This run uses the IHP SG13G2 PDK with a modified .lib file. The gates' delay, capacitance and power values were changed, so the results differ from those of the original IHP SG13G2. The other PDK files (.lef, .gds, wire RC) are unchanged.

===== config.mk =====
export PLATFORM = ihp-sg13g2
export DESIGN_NAME = bin_to_bcd_converter
export DESIGN_NICKNAME = d
export VERILOG_FILES = /design/src/rtl/bcd_pkg.sv /design/src/rtl/bcd_digit_adjust.sv /design/src/rtl/bin_to_bcd_converter.sv
export SDC_FILE = /design/constraint.sdc
export NUM_CORES = 1
export LEC_CHECK = 0
export BUFFER_PORTS_ARGS = -buffer_cell sg13g2_buf_2
export CAP_MARGIN = 20
export CORE_UTILIZATION = 25
export DETAILED_ROUTE_END_ITERATION = 12
export HOLD_SLACK_MARGIN = 0.05
export LIB_FILES = /design/modified/sg13g2_stdcell_typ_1p20V_25C.lib
export PLACE_DENSITY_LB_ADDON = 0.2
export SKIP_LAST_GASP = 1
export SYNTH_ARGS = -nofsm -noshare
export SYNTH_HDL_FRONTEND = slang
export SYNTH_SLANG_ARGS = --single-unit

===== constraint.sdc =====
create_clock -name CLK -period 3 [get_ports CLK]
set_input_delay 0.15 -clock CLK [delete_from_list [all_inputs] [get_ports CLK]]
set_output_delay 0.15 -clock CLK [all_outputs]
set_load 0.02 [all_outputs]

===== src/rtl/bcd_pkg.sv =====
// Shared constants and state encoding for the binary-to-BCD converter.
package bcd_pkg;

    localparam int MAX_BCD_VALUE = 9999;
    localparam int NUM_DIGITS    = 4;
    localparam int BCD_W         = 4;
    localparam int BCD_REG_W     = NUM_DIGITS * BCD_W;

    typedef enum logic [1:0] {
        ST_IDLE  = 2'd0,
        ST_SHIFT = 2'd1,
        ST_DONE  = 2'd2
    } state_t;

endpackage : bcd_pkg


===== src/rtl/bcd_digit_adjust.sv =====
// Double-dabble nibble correction: add 3 to a BCD digit that is 5 or more,
// so the following left shift carries correctly into the next decade.
module bcd_digit_adjust
    import bcd_pkg::*;
(
    input  logic [BCD_W-1:0] i_digit,
    output logic [BCD_W-1:0] o_digit
);

    // Conditional +3 correction
    always_comb begin
        o_digit = i_digit;
        if (i_digit >= 4'd5) begin
            o_digit = i_digit + 4'd3;
        end
    end

endmodule : bcd_digit_adjust


===== src/rtl/bin_to_bcd_converter.sv =====
// Iterative double-dabble converter: one shift per clock, four BCD digits,
// results registered and held between conversions, saturating at 9999.
module bin_to_bcd_converter
    import bcd_pkg::*;
#(
    parameter int BIN_WIDTH = 14
) (
    input  logic                 CLK,
    input  logic                 RST_N,
    input  logic [BIN_WIDTH-1:0] BIN,
    input  logic                 START,
    output logic [BCD_W-1:0]     D0,
    output logic [BCD_W-1:0]     D1,
    output logic [BCD_W-1:0]     D2,
    output logic [BCD_W-1:0]     D3,
    output logic                 OVF,
    output logic                 BUSY,
    output logic                 DONE
);

    localparam int SR_W  = BCD_REG_W + BIN_WIDTH;
    localparam int CNT_W = 5;

    // Clamp value in operand width; only reachable when BIN_WIDTH >= 14
    localparam logic [BIN_WIDTH-1:0] CLAMP_VAL = BIN_WIDTH'(MAX_BCD_VALUE);
    localparam logic [16:0]          MAX_EXT   = 17'(MAX_BCD_VALUE);

    state_t                 r_state;
    state_t                 w_next_state;
    logic [SR_W-1:0]        r_sr;
    logic [CNT_W-1:0]       r_cnt;
    logic                   r_ovf_pend;
    logic [BCD_REG_W-1:0]   r_bcd;
    logic                   r_ovf;
    logic                   r_done;

    logic [16:0]            w_bin_ext;
    logic                   w_ovf;
    logic [BIN_WIDTH-1:0]   w_operand;
    logic [BCD_REG_W-1:0]   w_adj_bcd;
    logic [SR_W-1:0]        w_adj_sr;
    logic [SR_W-1:0]        w_sr_next;
    logic                   w_busy;

    // Input clamp: compare in a width wide enough for any legal BIN_WIDTH
    always_comb begin
        w_bin_ext = 17'(BIN);
        w_ovf     = (w_bin_ext > MAX_EXT);
        w_operand = w_ovf ? CLAMP_VAL : BIN;
    end

    // One correction cell per BCD digit of the shift register
    for (genvar g = 0; g < NUM_DIGITS; g++) begin : g_adj
        bcd_digit_adjust u_adj (
            .i_digit (r_sr[BIN_WIDTH + g*BCD_W +: BCD_W]),
            .o_digit (w_adj_bcd[g*BCD_W +: BCD_W])
        );
    end

    // Adjust-then-shift step of the whole {BCD, binary} register
    always_comb begin
        w_adj_sr  = {w_adj_bcd, r_sr[BIN_WIDTH-1:0]};
        w_sr_next = {w_adj_sr[SR_W-2:0], 1'b0};
    end

    // State register
    always_ff @(posedge CLK or negedge RST_N) begin
        if (!RST_N) begin
            r_state <= ST_IDLE;
        end else begin
            r_state <= w_next_state;
        end
    end

    // Next-state logic
    always_comb begin
        w_next_state = r_state;
        case (r_state)
            ST_IDLE:  if (START) w_next_state = ST_SHIFT;
            ST_SHIFT: if (r_cnt == CNT_W'(1)) w_next_state = ST_DONE;
            ST_DONE:  w_next_state = ST_IDLE;
            default:  w_next_state = ST_IDLE;
        endcase
    end

    // FSM outputs
    always_comb begin
        w_busy = (r_state != ST_IDLE);
    end

    // Datapath: load on accepted START, shift while converting, publish on DONE
    always_ff @(posedge CLK or negedge RST_N) begin
        if (!RST_N) begin
            r_sr       <= '0;
            r_cnt      <= '0;
            r_ovf_pend <= 1'b0;
            r_bcd      <= '0;
            r_ovf      <= 1'b0;
            r_done     <= 1'b0;
        end else begin
            r_done <= 1'b0;
            case (r_state)
                ST_IDLE: begin
                    if (START) begin
                        r_sr       <= {{BCD_REG_W{1'b0}}, w_operand};
                        r_cnt      <= CNT_W'(BIN_WIDTH);
                        r_ovf_pend <= w_ovf;
                    end
                end
                ST_SHIFT: begin
                    r_sr  <= w_sr_next;
                    r_cnt <= r_cnt - CNT_W'(1);
                end
                ST_DONE: begin
                    r_bcd  <= r_sr[SR_W-1 -: BCD_REG_W];
                    r_ovf  <= r_ovf_pend;
                    r_done <= 1'b1;
                end
                default: ;
            endcase
        end
    end

    assign D0   = r_bcd[0*BCD_W +: BCD_W];
    assign D1   = r_bcd[1*BCD_W +: BCD_W];
    assign D2   = r_bcd[2*BCD_W +: BCD_W];
    assign D3   = r_bcd[3*BCD_W +: BCD_W];
    assign OVF  = r_ovf;
    assign BUSY = w_busy;
    assign DONE = r_done;

endmodule : bin_to_bcd_converter


===== ihp-sg13g2_excerpts/config.mk =====
# From ihp-sg13g2/config.mk (excerpt)
# The design's config.mk overrides what is set with ?=.
export DONT_USE_CELLS += \
sg13g2_lgcp_1 \
sg13g2_sighold \
sg13g2_slgcp_1 \
sg13g2_dfrbp_2
export CORE_MARGIN ?= 17.5
export PLACE_DENSITY ?= 0.65
export MIN_ROUTING_LAYER    ?= Metal2
export MAX_ROUTING_LAYER    ?= Metal5

===== ihp-sg13g2_excerpts/tech.lef =====
# From ihp-sg13g2/lef/sg13g2_tech.lef (excerpt)
LAYER Metal1
  TYPE ROUTING ;
  DIRECTION HORIZONTAL ;
  PITCH 0.42 ;
  WIDTH 0.16 ;
END Metal1
LAYER Metal2
  TYPE ROUTING ;
  DIRECTION VERTICAL ;
  PITCH 0.48 ;
  WIDTH 0.20 ;
END Metal2
LAYER Metal3
  TYPE ROUTING ;
  DIRECTION HORIZONTAL ;
  PITCH 0.42 ;
  WIDTH 0.20 ;
END Metal3
LAYER Metal4
  TYPE ROUTING ;
  DIRECTION VERTICAL ;
  PITCH 0.48 ;
  WIDTH 0.20 ;
END Metal4
LAYER Metal5
  TYPE ROUTING ;
  DIRECTION HORIZONTAL ;
  PITCH 0.42 ;
  WIDTH 0.20 ;
END Metal5
# From ihp-sg13g2/lef/sg13g2_stdcell.lef (excerpt)
SITE CoreSite
  CLASS CORE ;
  SIZE 0.48 BY 3.78 ;
END CoreSite

===== ihp-sg13g2_excerpts/setRC.tcl =====
# From ihp-sg13g2/setRC.tcl (excerpt)
# kohm/um and pF/um, for estimates until the routed wires are extracted.
set_layer_rc -layer Metal2 -resistance 2.53519E-03 -capacitance 1.69121E-04
set_layer_rc -layer Metal3 -resistance 1.54329E-03 -capacitance 1.82832E-04
set_layer_rc -layer Metal4 -resistance 6.31424E-04 -capacitance 1.66454E-04
set_layer_rc -layer Metal5 -resistance 6.84051E-04 -capacitance 8.57431E-05
set_wire_rc -signal -resistance 2.07259E-03 -capacitance 1.73072E-04
set_wire_rc -clock -resistance 2.48603E-03 -capacitance 1.44812E-04

===== ihp-sg13g2_excerpts/modified/cells.lib =====
/* Modified .lib (not the original IHP SG13G2 values) */
/* Excerpt of the modified library that the flow read. Cells: for some kinds of gate, the type with
   the most instances after synthesis (run 1). It also covers part of the worst setup path after
   layout (run 1). Delay tables are given for some arcs of that path, cut to the rows and columns
   near its slews and loads. Further tables are examples, with their first few index points only.
   Everything else is left out. */
/* /design/modified/sg13g2_stdcell_typ_1p20V_25C.lib (modified) */
library (sg13g2_stdcell_typ_1p20V_25C) {
  delay_model : table_lookup;
  capacitive_load_unit (1,pf);
  leakage_power_unit : "1pW";
  time_unit : "1ns";
  voltage_unit : "1V";
  nom_voltage : 1.2;
  power_lut_template (POWER_7x7ds1) {
    variable_1 : input_transition_time;
    variable_2 : total_output_net_capacitance;
  }
  lu_table_template (TIMING_DELAY_7x7ds1) {
    variable_1 : input_net_transition;
    variable_2 : total_output_net_capacitance;
  }
  power_lut_template (passive_POWER_7x1ds1) {
    variable_1 : input_transition_time;
  }
  cell (sg13g2_a22oi_1) {
    area : 10.8486;
    cell_leakage_power : 88.8736;
    pin (Y) {
      direction : "output";
      function : "!((A1*A2)+(B1*B2))";
      max_capacitance : 0.3;
      timing () {
        related_pin : "A1";
        timing_sense : negative_unate;
        timing_type : combinational;
        cell_rise (TIMING_DELAY_7x7ds1) {
          index_1 ("0.0186, 0.0966");
          index_2 ("0.001, 0.0234, 0.039");
          values ( \
            "0.0529938, 0.181839, 0.270226", \
            "0.0803874, 0.214479, 0.303232" \
          );
        }
      }
      internal_power () {
        related_pin : "B2";
        rise_power (POWER_7x7ds1) {
          index_1 ("0.0186, 0.0966, 0.174");
          index_2 ("0.001, 0.0234, 0.039");
          values ( \
            "0.00228175, 0.00249721, 0.00248681", \
            "0.00204825, 0.00229782, 0.0023511", \
            "0.00209446, 0.00228071, 0.00227318" \
          );
        }
      }
    }
    pin (A1) {
      direction : "input";
      capacitance : 0.00372433;
    }
    pin (A2) {
      direction : "input";
      capacitance : 0.00371483;
    }
    pin (B1) {
      direction : "input";
      capacitance : 0.00364544;
    }
    pin (B2) {
      direction : "input";
      capacitance : 0.00361847;
    }
  }
  cell (sg13g2_and2_1) {
    area : 9.072;
    cell_leakage_power : 127.977;
    pin (X) {
      direction : "output";
      function : "(A*B)";
      max_capacitance : 0.3;
      timing () {
        related_pin : "A";
        timing_sense : positive_unate;
        timing_type : combinational;
        cell_rise (TIMING_DELAY_7x7ds1) {
          index_1 ("0.0186, 0.0966");
          index_2 ("0.001, 0.0234");
          values ( \
            "0.0828719, 0.168853", \
            "0.123109, 0.210306" \
          );
        }
      }
    }
    pin (A) {
      direction : "input";
      capacitance : 0.00251713;
    }
    pin (B) {
      direction : "input";
      capacitance : 0.00251076;
    }
  }
  cell (sg13g2_buf_1) {
    area : 7.2576;
    pin (X) {
      direction : "output";
      function : "A";
      max_capacitance : 0.3;
      timing () {
        related_pin : "A";
        timing_sense : positive_unate;
        timing_type : combinational;
        cell_rise (TIMING_DELAY_7x7ds1) {
          index_1 ("0.0186, 0.0966, 0.174, 0.3294");
          index_2 ("0.0234, 0.039, 0.0648, 0.108");
          values ( \
            "0.119928, 0.165247, 0.240052, 0.365008", \
            "0.155197, 0.20059, 0.275278, 0.400425", \
            "0.17761, 0.222917, 0.29773, 0.42271", \
            "0.210812, 0.256033, 0.330509, 0.455342" \
          );
        }
      }
    }
    pin (A) {
      direction : "input";
      capacitance : 0.00230866;
    }
  }
  cell (sg13g2_buf_2) {
    area : 9.072;
    cell_leakage_power : 87.1416;
    pin (X) {
      direction : "output";
      function : "A";
      max_capacitance : 0.6;
    }
    pin (A) {
      direction : "input";
      capacitance : 0.00267165;
    }
  }
  cell (sg13g2_dfrbpq_1) {
    area : 48.9888;
    cell_leakage_power : 280.784;
    pin (Q) {
      direction : "output";
      function : "IQ";
      max_capacitance : 0.3;
      timing () {
        related_pin : "CLK";
        timing_sense : non_unate;
        timing_type : rising_edge;
        cell_rise (TIMING_DELAY_7x7ds1) {
          index_1 ("0.0186, 0.0966");
          index_2 ("0.001, 0.0234");
          values ( \
            "0.200079, 0.283592", \
            "0.24817, 0.332419" \
          );
        }
      }
    }
    pin (CLK) {
      direction : "input";
      capacitance : 0.00276968;
      internal_power () {
        rise_power (passive_POWER_7x1ds1) {
          index_1 ("0.0186, 0.0966, 0.174");
          values ( \
            "0.0124829, 0.0120464, 0.0120762" \
          );
        }
      }
    }
    pin (D) {
      direction : "input";
      capacitance : 0.00141962;
    }
    pin (RESET_B) {
      direction : "input";
      capacitance : 0.00508666;
    }
    ff (IQ,IQN) {
      clear : "RESET_B'";
      clocked_on : "CLK";
      next_state : "D";
    }
  }
  cell (sg13g2_inv_1) {
    area : 5.4432;
    cell_leakage_power : 57.9629;
    pin (Y) {
      direction : "output";
      function : "!(A)";
      max_capacitance : 0.3;
      timing () {
        related_pin : "A";
        timing_sense : negative_unate;
        timing_type : combinational;
        cell_rise (TIMING_DELAY_7x7ds1) {
          index_1 ("0.0186, 0.0966");
          index_2 ("0.001, 0.0234");
          values ( \
            "0.0203591, 0.0840479", \
            "0.0394351, 0.126105" \
          );
        }
      }
    }
    pin (A) {
      direction : "input";
      capacitance : 0.00410045;
    }
  }
  cell (sg13g2_mux2_1) {
    area : 18.144;
    cell_leakage_power : 231.559;
    pin (X) {
      direction : "output";
      function : "(!S*A0)+(S*A1)";
      max_capacitance : 0.3;
      timing () {
        related_pin : "A0";
        timing_sense : positive_unate;
        timing_type : combinational;
        cell_rise (TIMING_DELAY_7x7ds1) {
          index_1 ("0.0186, 0.0966, 0.174");
          index_2 ("0.001, 0.0234");
          values ( \
            "0.0987584, 0.187037", \
            "0.143152, 0.231846", \
            "0.173361, 0.263172" \
          );
        }
      }
    }
    pin (A0) {
      direction : "input";
      capacitance : 0.00311422;
    }
    pin (A1) {
      direction : "input";
      capacitance : 0.00323076;
    }
    pin (S) {
      direction : "input";
      capacitance : 0.00565635;
    }
  }
  cell (sg13g2_nand2_1) {
    area : 7.2576;
    cell_leakage_power : 75.5584;
    pin (Y) {
      direction : "output";
      function : "!(A*B)";
      max_capacitance : 0.3;
    }
    pin (A) {
      direction : "input";
      capacitance : 0.00383829;
    }
    pin (B) {
      direction : "input";
      capacitance : 0.0039609;
    }
  }
  cell (sg13g2_nand2b_1) {
    area : 9.072;
    pin (Y) {
      direction : "output";
      function : "!(!A_N*B)";
      max_capacitance : 0.3;
      timing () {
        related_pin : "B";
        timing_sense : negative_unate;
        timing_type : combinational;
        cell_fall (TIMING_DELAY_7x7ds1) {
          index_1 ("0.0966, 0.174");
          index_2 ("0.001, 0.0234");
          values ( \
            "0.0697328, 0.191481", \
            "0.0859855, 0.226667" \
          );
        }
      }
    }
    pin (A_N) {
      direction : "input";
      capacitance : 0.0029821;
    }
    pin (B) {
      direction : "input";
      capacitance : 0.00402374;
    }
  }
  cell (sg13g2_nor2_1) {
    area : 7.2576;
    cell_leakage_power : 72.9727;
    pin (Y) {
      direction : "output";
      function : "!(A+B)";
      max_capacitance : 0.3;
      timing () {
        related_pin : "A";
        timing_sense : negative_unate;
        timing_type : combinational;
        cell_fall (TIMING_DELAY_7x7ds1) {
          index_1 ("0.0966, 0.174, 0.3294");
          index_2 ("0.001, 0.0234");
          values ( \
            "0.0401206, 0.0961327", \
            "0.0518801, 0.123743", \
            "0.0676188, 0.165399" \
          );
        }
      }
    }
    pin (A) {
      direction : "input";
      capacitance : 0.00304068;
    }
    pin (B) {
      direction : "input";
      capacitance : 0.00291906;
    }
  }
  cell (sg13g2_o21ai_1) {
    area : 9.072;
    cell_leakage_power : 75.984;
    pin (Y) {
      direction : "output";
      function : "!((A1+A2)*B1)";
      max_capacitance : 0.3;
      timing () {
        related_pin : "A1";
        timing_sense : negative_unate;
        timing_type : combinational;
        cell_rise (TIMING_DELAY_7x7ds1) {
          index_1 ("0.0966, 0.174");
          index_2 ("0.001, 0.0234, 0.039");
          values ( \
            "0.118232, 0.31748, 0.450953", \
            "0.141216, 0.351869, 0.485831" \
          );
        }
      }
      internal_power () {
        related_pin : "B1";
        rise_power (POWER_7x7ds1) {
          index_1 ("0.0186, 0.0966, 0.174");
          index_2 ("0.001, 0.0234, 0.039");
          values ( \
            "0.00188149, 0.00245205, 0.00244358", \
            "0.0017111, 0.00218983, 0.00223313", \
            "0.00187584, 0.00202912, 0.00218061" \
          );
        }
      }
    }
    pin (A1) {
      direction : "input";
      capacitance : 0.00360756;
    }
    pin (A2) {
      direction : "input";
      capacitance : 0.00357444;
    }
    pin (B1) {
      direction : "input";
      capacitance : 0.0034343;
    }
  }
  cell (sg13g2_or2_1) {
    area : 9.072;
    cell_leakage_power : 68.937;
    pin (X) {
      direction : "output";
      function : "(A+B)";
      max_capacitance : 0.3;
      timing () {
        related_pin : "B";
        timing_sense : positive_unate;
        timing_type : combinational;
        cell_fall (TIMING_DELAY_7x7ds1) {
          index_1 ("0.0186, 0.0966, 0.174");
          index_2 ("0.001, 0.0234, 0.039");
          values ( \
            "0.079135, 0.138731, 0.171719", \
            "0.108539, 0.168931, 0.202218", \
            "0.129393, 0.19118, 0.224681" \
          );
        }
      }
    }
    pin (A) {
      direction : "input";
      capacitance : 0.00372781;
    }
    pin (B) {
      direction : "input";
      capacitance : 0.00346865;
    }
  }
  cell (sg13g2_xnor2_1) {
    area : 14.5152;
    cell_leakage_power : 169.447;
    pin (Y) {
      direction : "output";
      function : "!(A^B)";
      max_capacitance : 0.3;
      timing () {
        related_pin : "A";
        timing_sense : non_unate;
        timing_type : combinational;
        cell_rise (TIMING_DELAY_7x7ds1) {
          index_1 ("0.0186, 0.0966");
          index_2 ("0.001, 0.0234");
          values ( \
            "0.0478686, 0.164045", \
            "0.0721053, 0.192353" \
          );
        }
      }
    }
    pin (A) {
      direction : "input";
      capacitance : 0.00556557;
    }
    pin (B) {
      direction : "input";
      capacitance : 0.00503743;
    }
  }
}

# results with the modified .lib
==> The excerpt's cells in the synthesized netlist (run 1) <==
{ "synth_cell_usage": {"columns": ["lib_cell", "n", "total_area_um2"], "rows": [
  ["dfrbpq_1", 56, 2743.4],
  ["o21ai_1", 44, 399.2],
  ["a22oi_1", 33, 358.0],
  ["nor2_1", 21, 152.4],
  ["inv_1", 21, 114.3],
  ["mux2_1", 19, 344.7],
  ["nand2_1", 18, 130.6],
  ["and2_1", 10, 90.7],
  ["buf_2", 7, 63.5],
  ["or2_1", 6, 54.4],
  ["nand2b_1", 4, 36.3],
  ["xnor2_1", 3, 43.5],
  ["buf_1", 2, 14.5],
  ["other types (15)", 56, 655.0],
  ["total", 300, 5200.6]
]} }

==> Worst setup path after layout (run 1), arc by arc <==
Extracted parasitics: loads include the wires, and delays are computed at the effective capacitance, not at the whole load.
{ "layout_path_start": {"path_kind": "register to register", "launch_clk_at_ns": 0.1842} }
{ "layout_path_arcs": {"columns": ["lib_cell", "arc", "edges", "input_wire_delay_ns", "in_slew_ns", "load_cap_pF", "arc_delay_ns"], "rows": [
  ["dfrbpq_1", "CLK -> Q", "rise -> rise", 0.0000, 0.0342, 0.0060, 0.2283],
  ["buf_1", "A -> X", "rise -> rise", 0.0000, 0.0449, 0.0728, 0.2745],
  ["buf_1", "A -> X", "rise -> rise", 0.0005, 0.3117, 0.0363, 0.2441],
  ["nor2_1", "A -> Y", "rise -> fall", 0.0003, 0.1607, 0.0104, 0.0788],
  ["or2_1", "B -> X", "fall -> fall", 0.0001, 0.0525, 0.0280, 0.1614],
  ["buf_1", "A -> X", "fall -> fall", 0.0005, 0.0911, 0.0231, 0.1443],
  ["buf_1", "A -> X", "fall -> fall", 0.0003, 0.0819, 0.0393, 0.1777],
  ["o21ai_1", "A1 -> Y", "fall -> rise", 0.0004, 0.1316, 0.0053, 0.1679],
  ["nand2b_1", "B -> Y", "rise -> fall", 0.0000, 0.1179, 0.0025, 0.0824]
]} }
{ "layout_capture": {"arrival_time_ns": 1.7460, "required_time_ns": 3.0309, "slack_ns": 1.2849} }

# results with the modified .lib
==> results.md, run 1 <==
* Clock transition at the registers of the reported paths at 0.03 ns
* #FFs+latches synth at 56
* Max_slew headroom at 87.6%
* Routed WL at 9.95 mm
* Final global-route overflow total at 0
* Starting Density at 25.9%
* Required @ worst endpoint at 3.03 ns
* Ant diodes at 0
* Layout area overhead at 10.8%
* First-pass GRT wire length at 15.9 mm
* Placer Congestion at 0.477
* Number of CTS-inserted buffers at 9
* Drt via density at 6.50
* Switching Fraction at 27.4%
* Achievable Freq at 0.583 GHz
* Taps Inserted at 0
* # Max-Cap Violations at 0
* Drc violations at 0
* Final max-slew violation count at 0
* Internal cell power at 2100 µW
* Startpoint Class: register
* Syn Nets at 317
* Synth cell types at 28
* Pre-CTS WS at 1.30 ns
* Port-buffer cells at 35
* Mux cell area share after synthesis at 6.63%
* Final Util at 28.7%
* YS warnings at 1
* Setup Viol. Count Final at 0
* Post-CTS Setup Bufs at 0
* WP data arrival at 1.75 ns
* Simple-Gate Fraction of Synth Area at 13.2%
* Hold Vio Cnt, Final at 0
* Cts hold-fix bufs at 0
* Routed Antenna Nets at 0
* Vias in the first global route at 2461
* Seq/Total Area, Yosys at 52.8%
* Wire length per cell at 27.6 µm
* Vias at 2340
* Net switching power of the design at 793 µW
* Max-fanout violation count at 0
* Dominant synthesized flop cell: dfrbpq_1
* Synth area leaders: dfrbpq_1 53%, o21ai_1 7.7%, a22oi_1 6.9%, mux2_1 6.6%, a21o_1 3.4%
* Period minus WS final at 1.72 ns
* Largest net degree at the start of global routing at 9
* Crit. End Element: register
* CTS tree: built
* Core Area at 20100 µm²
* Clk Latency, worst-skew pair at 0.18 ns
* Antenna violations before repair at 0
* Status: finished clean
* Share of cells above drive strength 1 at 13.6%
* Post-synth top area cell: dfrbpq_1
* Gate Count Post-Synth at 300
* Hold crit path type: in2async
* Post_cts resized at 0
* Tot GR Track Use at 4.34%
* Pwr Density at 503 nW/µm²
* FILL cells at 1376
* Htree depth at 3
* Post-DP HPWL at 7.46 mm
* Initial DRC count at 95
* PnR worst setup slack at 1.28 ns
* Tcrit/Tclk final at 57.2%
* Average size of a mapped cell at 17.3 µm²
* Unrepaired setup endpoints after global routing: false
* Clock Sinks at 56
* Comb power frac at 25.8%
* Sequential power share at 60.1%
* Width of the die at 179 µm
* XOR/XNOR Fraction of Synth Area at 0.837%
* Drt first pass iters at 4
* Worst setup path category: reg2reg
* Worst-Margin Slew at 0.312 ns
* Area fraction of the dominant cell type after synthesis at 52.8%
* Final TNS setup at 0 ns
* Skew final at 0.00284 ns
* Clock power frac at 14.1%
* Die area at 32100 µm²
* Final Net Count at 379
* Root Buffer: buf_8
* IO Count at 36
* Worst-path maximum fanout at 8
* Compound-Gate Fraction of Synth Area at 20.4%
* Largest family of logic cells by synthesized area: compound AO/OA/AOI/OAI gates
* Die height at 179 µm
* Peak ir drop on the vdd network at 0.00295 V
* Pleak at 0.593 µW
* Clock buffer depth at 2
* # rows at 37
* Syn Std Cell Area at 5200 µm²
==> power groups by stage <==
stage	Clock [µW]	Combinational (µW)	Sequential, µW
5_1_grt	447	847	1770
2_1_floorplan	0	560	1730
6_report	409	748	1740
3_5_place_dp	0	753	1750
4_1_cts	422	753	1750
3_3_place_gp	0	751	1750
==> metal layers <==
metal / wire [µm] / vias up / track usage, %
Metal2: 5080 / 1084 / 10.2
Metal3: 4760 / 33 / 7.38
Metal1: - / 1223 / -
Metal4: 113 / 0 / 0
Metal5: 0 / - / 0
==> cells by family (layout without fill, tap and decap cells) <==
group | count (synthesis) | in the layout
AOI/OAI and AO/OA | 104 | 104
and+or+nand+nor | 81 | 81
DFF | 56 | 56
buffers and inverters | 37 | 97
muxes | 19 | 19
xor gates and xnor gates | 3 | 3
==> critical path: stages, from the launching register on <==
cell	delay, ns
dfrbpq_1	0.23
buf_1	0.27
buf_1	0.24
nor2_1	0.08
or2_1	0.16
buf_1	0.14
buf_1	0.18
o21ai_1	0.17
nand2b_1	0.08
==> Yosys cell counts, types with 3 or more instances <==
cell type  count
dfrbpq_1      56
o21ai_1       44
a22oi_1       33
inv_1         21
nor2_1        21
mux2_1        19
nand2_1       18
a21o_1        14
a21oi_1       12
and2_1        10
nor3_1         8
buf_2          7
or2_1          6
nand2b_1       4
nand3_1        4
buf_4          3
buf_8          3
nor4_1         3
xnor2_1        3
==> stage by stage <==
step | area, µm² | power, µW | cells | hold slack, ns
after floorplan | 5200 | 2290 | 300 | 0.274
after global placement | 5550 | 2500 | 351 | 0.357
after detailed placement | 5550 | 2510 | 351 | 0.364
after CTS | 5760 | 2920 | 360 | 0.192
after global routing | 5760 | 3070 | 360 | 0.194
final | 5760 | 2900 | 360 | 0.203
==> final cells by class <==
cell class | instances | area, µm² | area share, %
flip-flops and latches | 56 | 2740 | 47.6
inverters | 22 | 132 | 2.30
multi-input cells | 207 | 2130 | 37.0
clock buffers | 9 | 212 | 3.68
repair buffers | 66 | 543 | 9.41
==> state kept, by name, indices dropped and copies added, names as in the netlist <==
signal      cells
r_ovf_pend      1
DONE            1
r_cnt           5
OVF             1
r_sr           30
r_state         2
r_bcd          16
==> worst paths after layout <==
kind / slack [ns] / start / endpoint / depth (start not counted)
max: 1.28 / r_state[0] / r_sr[23] / 8
min: 0.20 / RST_N / DONE / 1
max reg2reg: 1.28 / r_state[0] / r_sr[23] / 8
min reg2reg: 0.38 / r_bcd[14] / r_bcd[14] / 2
max in group asynchronous: 1.98 / RST_N / r_ovf_pend / 4
min in group CLK: 0.26 / BIN[0] / r_sr[0] / 3
==> layout by cell type, fill, tap and decap left out <==
| cell type | Yosys | layout |
|---|---|---|
| a22oi_1 | 33 | 33 |
| a21oi_1 | 12 | 12 |
| nand4_1 | 1 | 1 |
| a21o_1 | 14 | 14 |
| xnor2_1 | 3 | 3 |
| inv_1 | 21 | 21 |
| a21oi_2 | 1 | 1 |
| nor2_1 | 21 | 21 |
| inv_8 | 1 | 1 |
| nand3b_1 | 1 | 1 |
| nor2b_1 | 2 | 2 |
| o21ai_1 | 44 | 44 |
| buf_2 | 7 | 35 |
| nor4_1 | 3 | 3 |
| nand3_1 | 4 | 4 |
| nand2b_1 | 4 | 4 |
| mux2_1 | 19 | 19 |
| nand2_2 | 1 | 1 |
| and2_1 | 10 | 10 |
| or2_1 | 6 | 6 |
| nor2b_2 | 1 | 1 |
| nand2_1 | 18 | 18 |
| nor3_1 | 8 | 8 |
| buf_1 | 2 | 31 |
| nand2b_2 | 1 | 1 |
| dfrbpq_1 | 56 | 56 |
| buf_8 | 3 | 9 |
(Power assumes the default switching activity.)
==> run 2: changes to the inputs <==
Settings changed: ABC_AREA set to 1.
Clock period 3 ns to 1.42 ns, I/O delays scaled along.
# results with the modified .lib
==> results.md, run 2 <==
* Die area at 31900 µm²
* Worst Hold Slack at 0.0929 ns
* Hold crit path type: in2reg
* Vias at 2201
* Wire length on Metal3 at 4.53 mm
* Top flop regs: r_sr x30, r_bcd x16, r_cnt x5
* Crit. End Element: register
* Commonest cells in the netlist: 90 x nor2_1, 73 x inv_1, 56 x dfrbpq_1
* Cts hold-fix bufs at 0
* Top-count cell post-synth: nor2_1
* Share of cells above drive strength 1 at 13.5%
* Worst-path maximum fanout at 8
* Synth area leaders: dfrbpq_1 53%, nor2_1 13%, inv_1 7.7%, a21oi_1 7.2%, nor2b_1 6.3%
* Post-DP HPWL at 6.83 mm
* YS warnings at 1
* Max_slew headroom at 90.6%
* Wire length per cell at 21.3 µm
* Pre-CTS WS at 0.290 ns
* Largest net degree at the start of global routing at 9
* R2R cell count at 7
* Antenna violations before repair at 0
* Port-buffer cells at 35
* Initial DRC count at 50
* Worst-Margin Slew at 0.236 ns
* PnR worst setup slack at 0.313 ns
* Hold Vio Cnt, Final at 0
* Max-fanout violation count at 0
* Tot GR Track Use at 3.92%
* Commonest non-fill, non-tap cell in the layout: nor2_1
* Last element of the critical path: r_bcd[2]
* Syn Nets at 370
* CTS tree: built
* Starting Density at 25.8%
* #FFs+latches synth at 56
* Routed length on Metal4 at 10 µm
* Pwr Density at 1140 nW/µm²
* Ant diodes at 0
* Width of the die at 179 µm
* Final TNS setup at 0 ns
* Startpoint Class: register
* Unrepaired setup endpoints after global routing: false
* IO Count at 36
* Layout area overhead at 12.0%
* Drt via density at 5.32
* Routed WL at 8.83 mm
* Worst Hold Depth at 3
* Dominant synthesized flop cell: dfrbpq_1
* Drt first pass iters at 4
* # Max-Cap Violations at 0
* R2R Setup Slk at 0.31 ns
* Status: finished clean
* Htree depth at 3
* Final Net Count at 433
* Clock Sinks at 56
* Required @ worst endpoint at 1.45 ns
* Clock buffer depth at 2
* Placer Congestion at 0.510
* Post-synth top area cell: dfrbpq_1
* Period minus WS final at 1.11 ns
* Most flops, register: r_sr
* Gate Count Post-Synth at 353
* Max reg flops at 30
* Root Buffer: buf_8
* Clk Latency, worst-skew pair at 0.18 ns
* First-pass GRT wire length at 14.2 mm
* Die height at 179 µm
* WP data arrival at 1.13 ns
* Average size of a mapped cell at 14.6 µm²
* Final global-route overflow total at 0
* Post-CTS Setup Bufs at 0
* Taps Inserted at 0
* Synth cell types at 22
* Routed Antenna Nets at 0
* Vias in the first global route at 2370
* Peak ir drop on the vdd network at 0.00994 V
* Metal2 wire length at 4.30 mm
* # rows at 37
* Clock transition at the registers of the reported paths at 0.03 ns
* Area fraction of the dominant cell type after synthesis at 53.2%
* Setup Viol. Count Final at 0
* Number of CTS-inserted buffers at 9
* Most frequent cells in the layout: 90 x nor2_1, 73 x inv_1, 56 x dfrbpq_1
* Critical Path Start: r_state[1]
* FILL cells at 1375
* Worst R2R Start: r_state[1]
* Worst reg2reg path endpoint: r_bcd[2]
* Skew final at 0.00289 ns
* Seq/Total Area, Yosys at 53.2%
* Post_cts resized at 0
* Worst setup path category: reg2reg
* Pleak at 0.590 µW
* Syn Std Cell Area at 5150 µm²
* Tcrit/Tclk final at 78.0%
* Core Area at 20000 µm²
* Final max-slew violation count at 0
* Achievable Freq at 0.903 GHz
* Drc violations at 0
[run 2: cell type report]
cell class	count	area (µm²)	share of cell area, %
multi-input combinational	208	1840	31.8
timing repair buffer	64	552	9.55
clock buffer	9	212	3.68
inverter	77	430	7.45
sequential	56	2740	47.5
[run 2: worst min path at each step]
| stage | from | end | slack (ns) |
|---|---|---|---|
| after floorplan | START | r_state[1] | 0.18 |
| after global placement | BIN[11] | r_sr[11] | 0.29 |
| after detailed placement | BIN[11] | r_sr[11] | 0.29 |
| after CTS | BIN[11] | r_sr[11] | 0.08 |
| after global routing | BIN[11] | r_sr[11] | 0.1 |
| final | BIN[11] | r_sr[11] | 0.09 |
[run 2: through the flow]
stage               power, µW  instances  cell area, µm²  util, %
finish                   6600        414            5780     28.9
CTS                      6670        414            5780     28.9
floorplan                5250        353            5150        -
global route             7030        414            5780     28.9
global placement         5790        405            5560     27.8
detailed placement       5810        405            5560     27.8
[run 2: report_power, final]
group | switching (µW) | internal [µW] | total [µW]
clock network | 373 | 481 | 854
registers | 297 | 3550 | 3840
logic | 1140 | 761 | 1900
[run 2: worst max-delay path, cell delays in order, from the launching register on]
cell and delay, ns:
dfrbpq_1 0.29, inv_1 0.05, nor2_1 0.07, buf_8 0.11
buf_2 0.12, buf_1 0.19, nor2_1 0.05, a21oi_1 0.06
[run 2: cells by family (layout without fill, tap and decap cells)]
logic type / after synthesis / count (layout) / share of synthesized area (%)
DFF: 56 / 56 / 53.2
buffers and inverters: 89 / 150 / 11.1
AOI/OAI and AO/OA: 55 / 55 / 10.3
muxes: 6 / 6 / 2.11
xor gates and xnor gates: 4 / 4 / 1.13
and+or+nand+nor: 143 / 143 / 22.1
[run 2: per-layer routing]
layer	GRT usage (%)	part of all wire [%]	vias up
Metal1	-	-	1246
Metal5	0	0	-
Metal4	0	0.11	0
Metal2	8.36	49	951
Metal3	7.38	51	4
==> run 3: changes to the inputs <==
Settings changed: ABC_AREA 1 to 0.
Clock period 1.42 ns to 1 ns, I/O delays scaled along.
# results with the modified .lib
==> results.md, run 3 (same netlist as run 1, synthesis figures left out) <==
* Status: complete, but fails checks
* Failing checks: negative setup slack
* Routed Antenna Nets at 0
* First-pass GRT wire length at 16.7 mm
* Commonest non-fill, non-tap cell in the layout: buf_1
* Htree depth at 3
* Clock power frac at 14.0%
* Drt first pass iters at 4
* Vias at 2516
* Final global-route overflow total at 0
* IO Count at 36
* Layout area overhead at 26.9%
* Pleak at 0.567 µW
* Clock transition at the registers of the reported paths at 0.04 ns
* Share of cells above drive strength 1 at 22.0%
* Core Area at 20100 µm²
* Net switching power of the design at 2560 µW
* Period minus WS final at 1.02 ns
* Max-fanout violation count at 0
* Clock Sinks at 56
* Worst-path maximum fanout at 8
* Root Buffer: buf_8
* Ant diodes at 0
* Final Net Count at 431
* Drt via density at 6.00
* Unrepaired setup endpoints after global routing: true
* WP data arrival at 1.06 ns
* Worst-Margin Slew at 0.231 ns
* Final max-slew violation count at 0
* Switching Fraction at 27.0%
* Starting Density at 25.9%
* Initial DRC count at 148
* Startpoint Class: register
* Die area at 32100 µm²
* Post-DP HPWL at 7.69 mm
* Worst setup path category: reg2reg
* # rows at 37
* Top flop regs: r_sr x30, r_bcd x16, r_cnt x5
* Most frequent cells in the layout: 58 x buf_1, 54 x dfrbpq_1, 46 x buf_2
* Setup Viol. Count Final at 15
* Peak ir drop on the vdd network at 0.0172 V
* Clk Latency, worst-skew pair at 0.18 ns
* Drc violations at 0
* Hold Vio Cnt, Final at 0
* FILL cells at 1328
* PnR worst setup slack at -0.0236 ns
* Antenna violations before repair at 0
* Tcrit/Tclk final at 102%
* Required @ worst endpoint at 1.03 ns
* Crit. End Element: register
* Most flops, register: r_sr
* Placer Congestion at 0.473
* Final Util at 32.9%
* Internal cell power at 6940 µW
* Comb power frac at 31.4%
* Worst Hold Slack at 0.159 ns
* Clock buffer depth at 2
* Tot GR Track Use at 4.49%
* Final Power at 9500 µW
* # Max-Cap Violations at 0
* Pwr Density at 1440 nW/µm²
* Routed WL at 10.4 mm
* Cell mode on critical path: mux2_1
* Critical Path Start: r_state[1]
* Slowest CP cell: dfrbpq_2
* Hold crit path type: in2async
* Port-buffer cells at 35
* Achievable Freq at 0.977 GHz
* Sequential power share at 54.6%
* Taps Inserted at 0
* Die height at 179 µm
* Vias in the first global route at 2614
* Max_slew headroom at 90.8%
* Largest net degree at the start of global routing at 9
* Wire length per cell at 24.9 µm
* Worst path cell trace: buf_2 -> nor2b_2 -> mux2_1 -> mux2_1
* Final TNS setup at -0.0957 ns
* Width of the die at 179 µm
* Skew final at 0.00282 ns
* Number of CTS-inserted buffers at 9
* Slowest stage delay, CP at 0.28 ns
* CTS tree: built
* Max reg flops at 30
* Worst R2R Start: r_state[1]
[run 3: critical path, delay by kind of cell (launching register included)]
kind / cells / cell delay, ns
buf+inv: 1 / 0.11
flops: 1 / 0.28
mux: 2 / 0.38
simple gates: 1 / 0.10
[run 3: area by class of cell]
cell class	instances	area, µm²	share of cell area (%)
clock buffers	16	263	3.99
flip-flops and latches	56	2750	41.6
repair buffers	118	1280	19.4
inverters	22	132	2.01
multi-input cells	207	2180	33.0
[run 3: power by group through the flow]
stage	clock network [µW]	registers, µW	logic [µW]
floorplan	0	5190	1680
global placement	0	5210	2660
detailed placement	0	5210	2690
CTS	1380	5180	2810
global route	1470	5270	3320
finish	1330	5180	2980
[run 3: stage by stage]
stage | std cells | instance area [µm²] | setup WS, ns
6_report | 419 | 6600 | -0.0236
2_1_floorplan | 300 | 5200 | 0.0388
3_3_place_gp | 385 | 5990 | -0.0684
5_1_grt | 419 | 6600 | -0.0820
3_5_place_dp | 385 | 5990 | -0.106
4_1_cts | 405 | 6380 | -0.0217
[run 3: per-layer routing]
metal,GRT usage (%),up-vias,routed length (µm)
Metal1,-,1340,-
Metal2,10.4,1143,5350
Metal3,7.83,33,4950
Metal4,0,0,147
Metal5,0,-,0
[run 3: worst paths after layout]
path | end | slack (ns) | depth (start not counted)
worst max-delay path | r_sr[13] | -0.02 | 4
min in group CLK | r_sr[0] | 0.16 | 3
worst max register to register | r_sr[13] | -0.02 | 4
max in group asynchronous | r_sr[1] | 0.49 | 3
worst min register to register | r_bcd[14] | 0.37 | 2
worst min-delay path | r_bcd[6] | 0.16 | 1
[run 3: repair_timing]
item | in CTS | in global routing
resized for setup | 18 | 16
endpoints found under the hold margin | 0 | 0
hold buffers | 0 | 0
setup buffers | 4 | 16
setup endpoints to repair | 40 | 44
pin swaps | 10 | 15
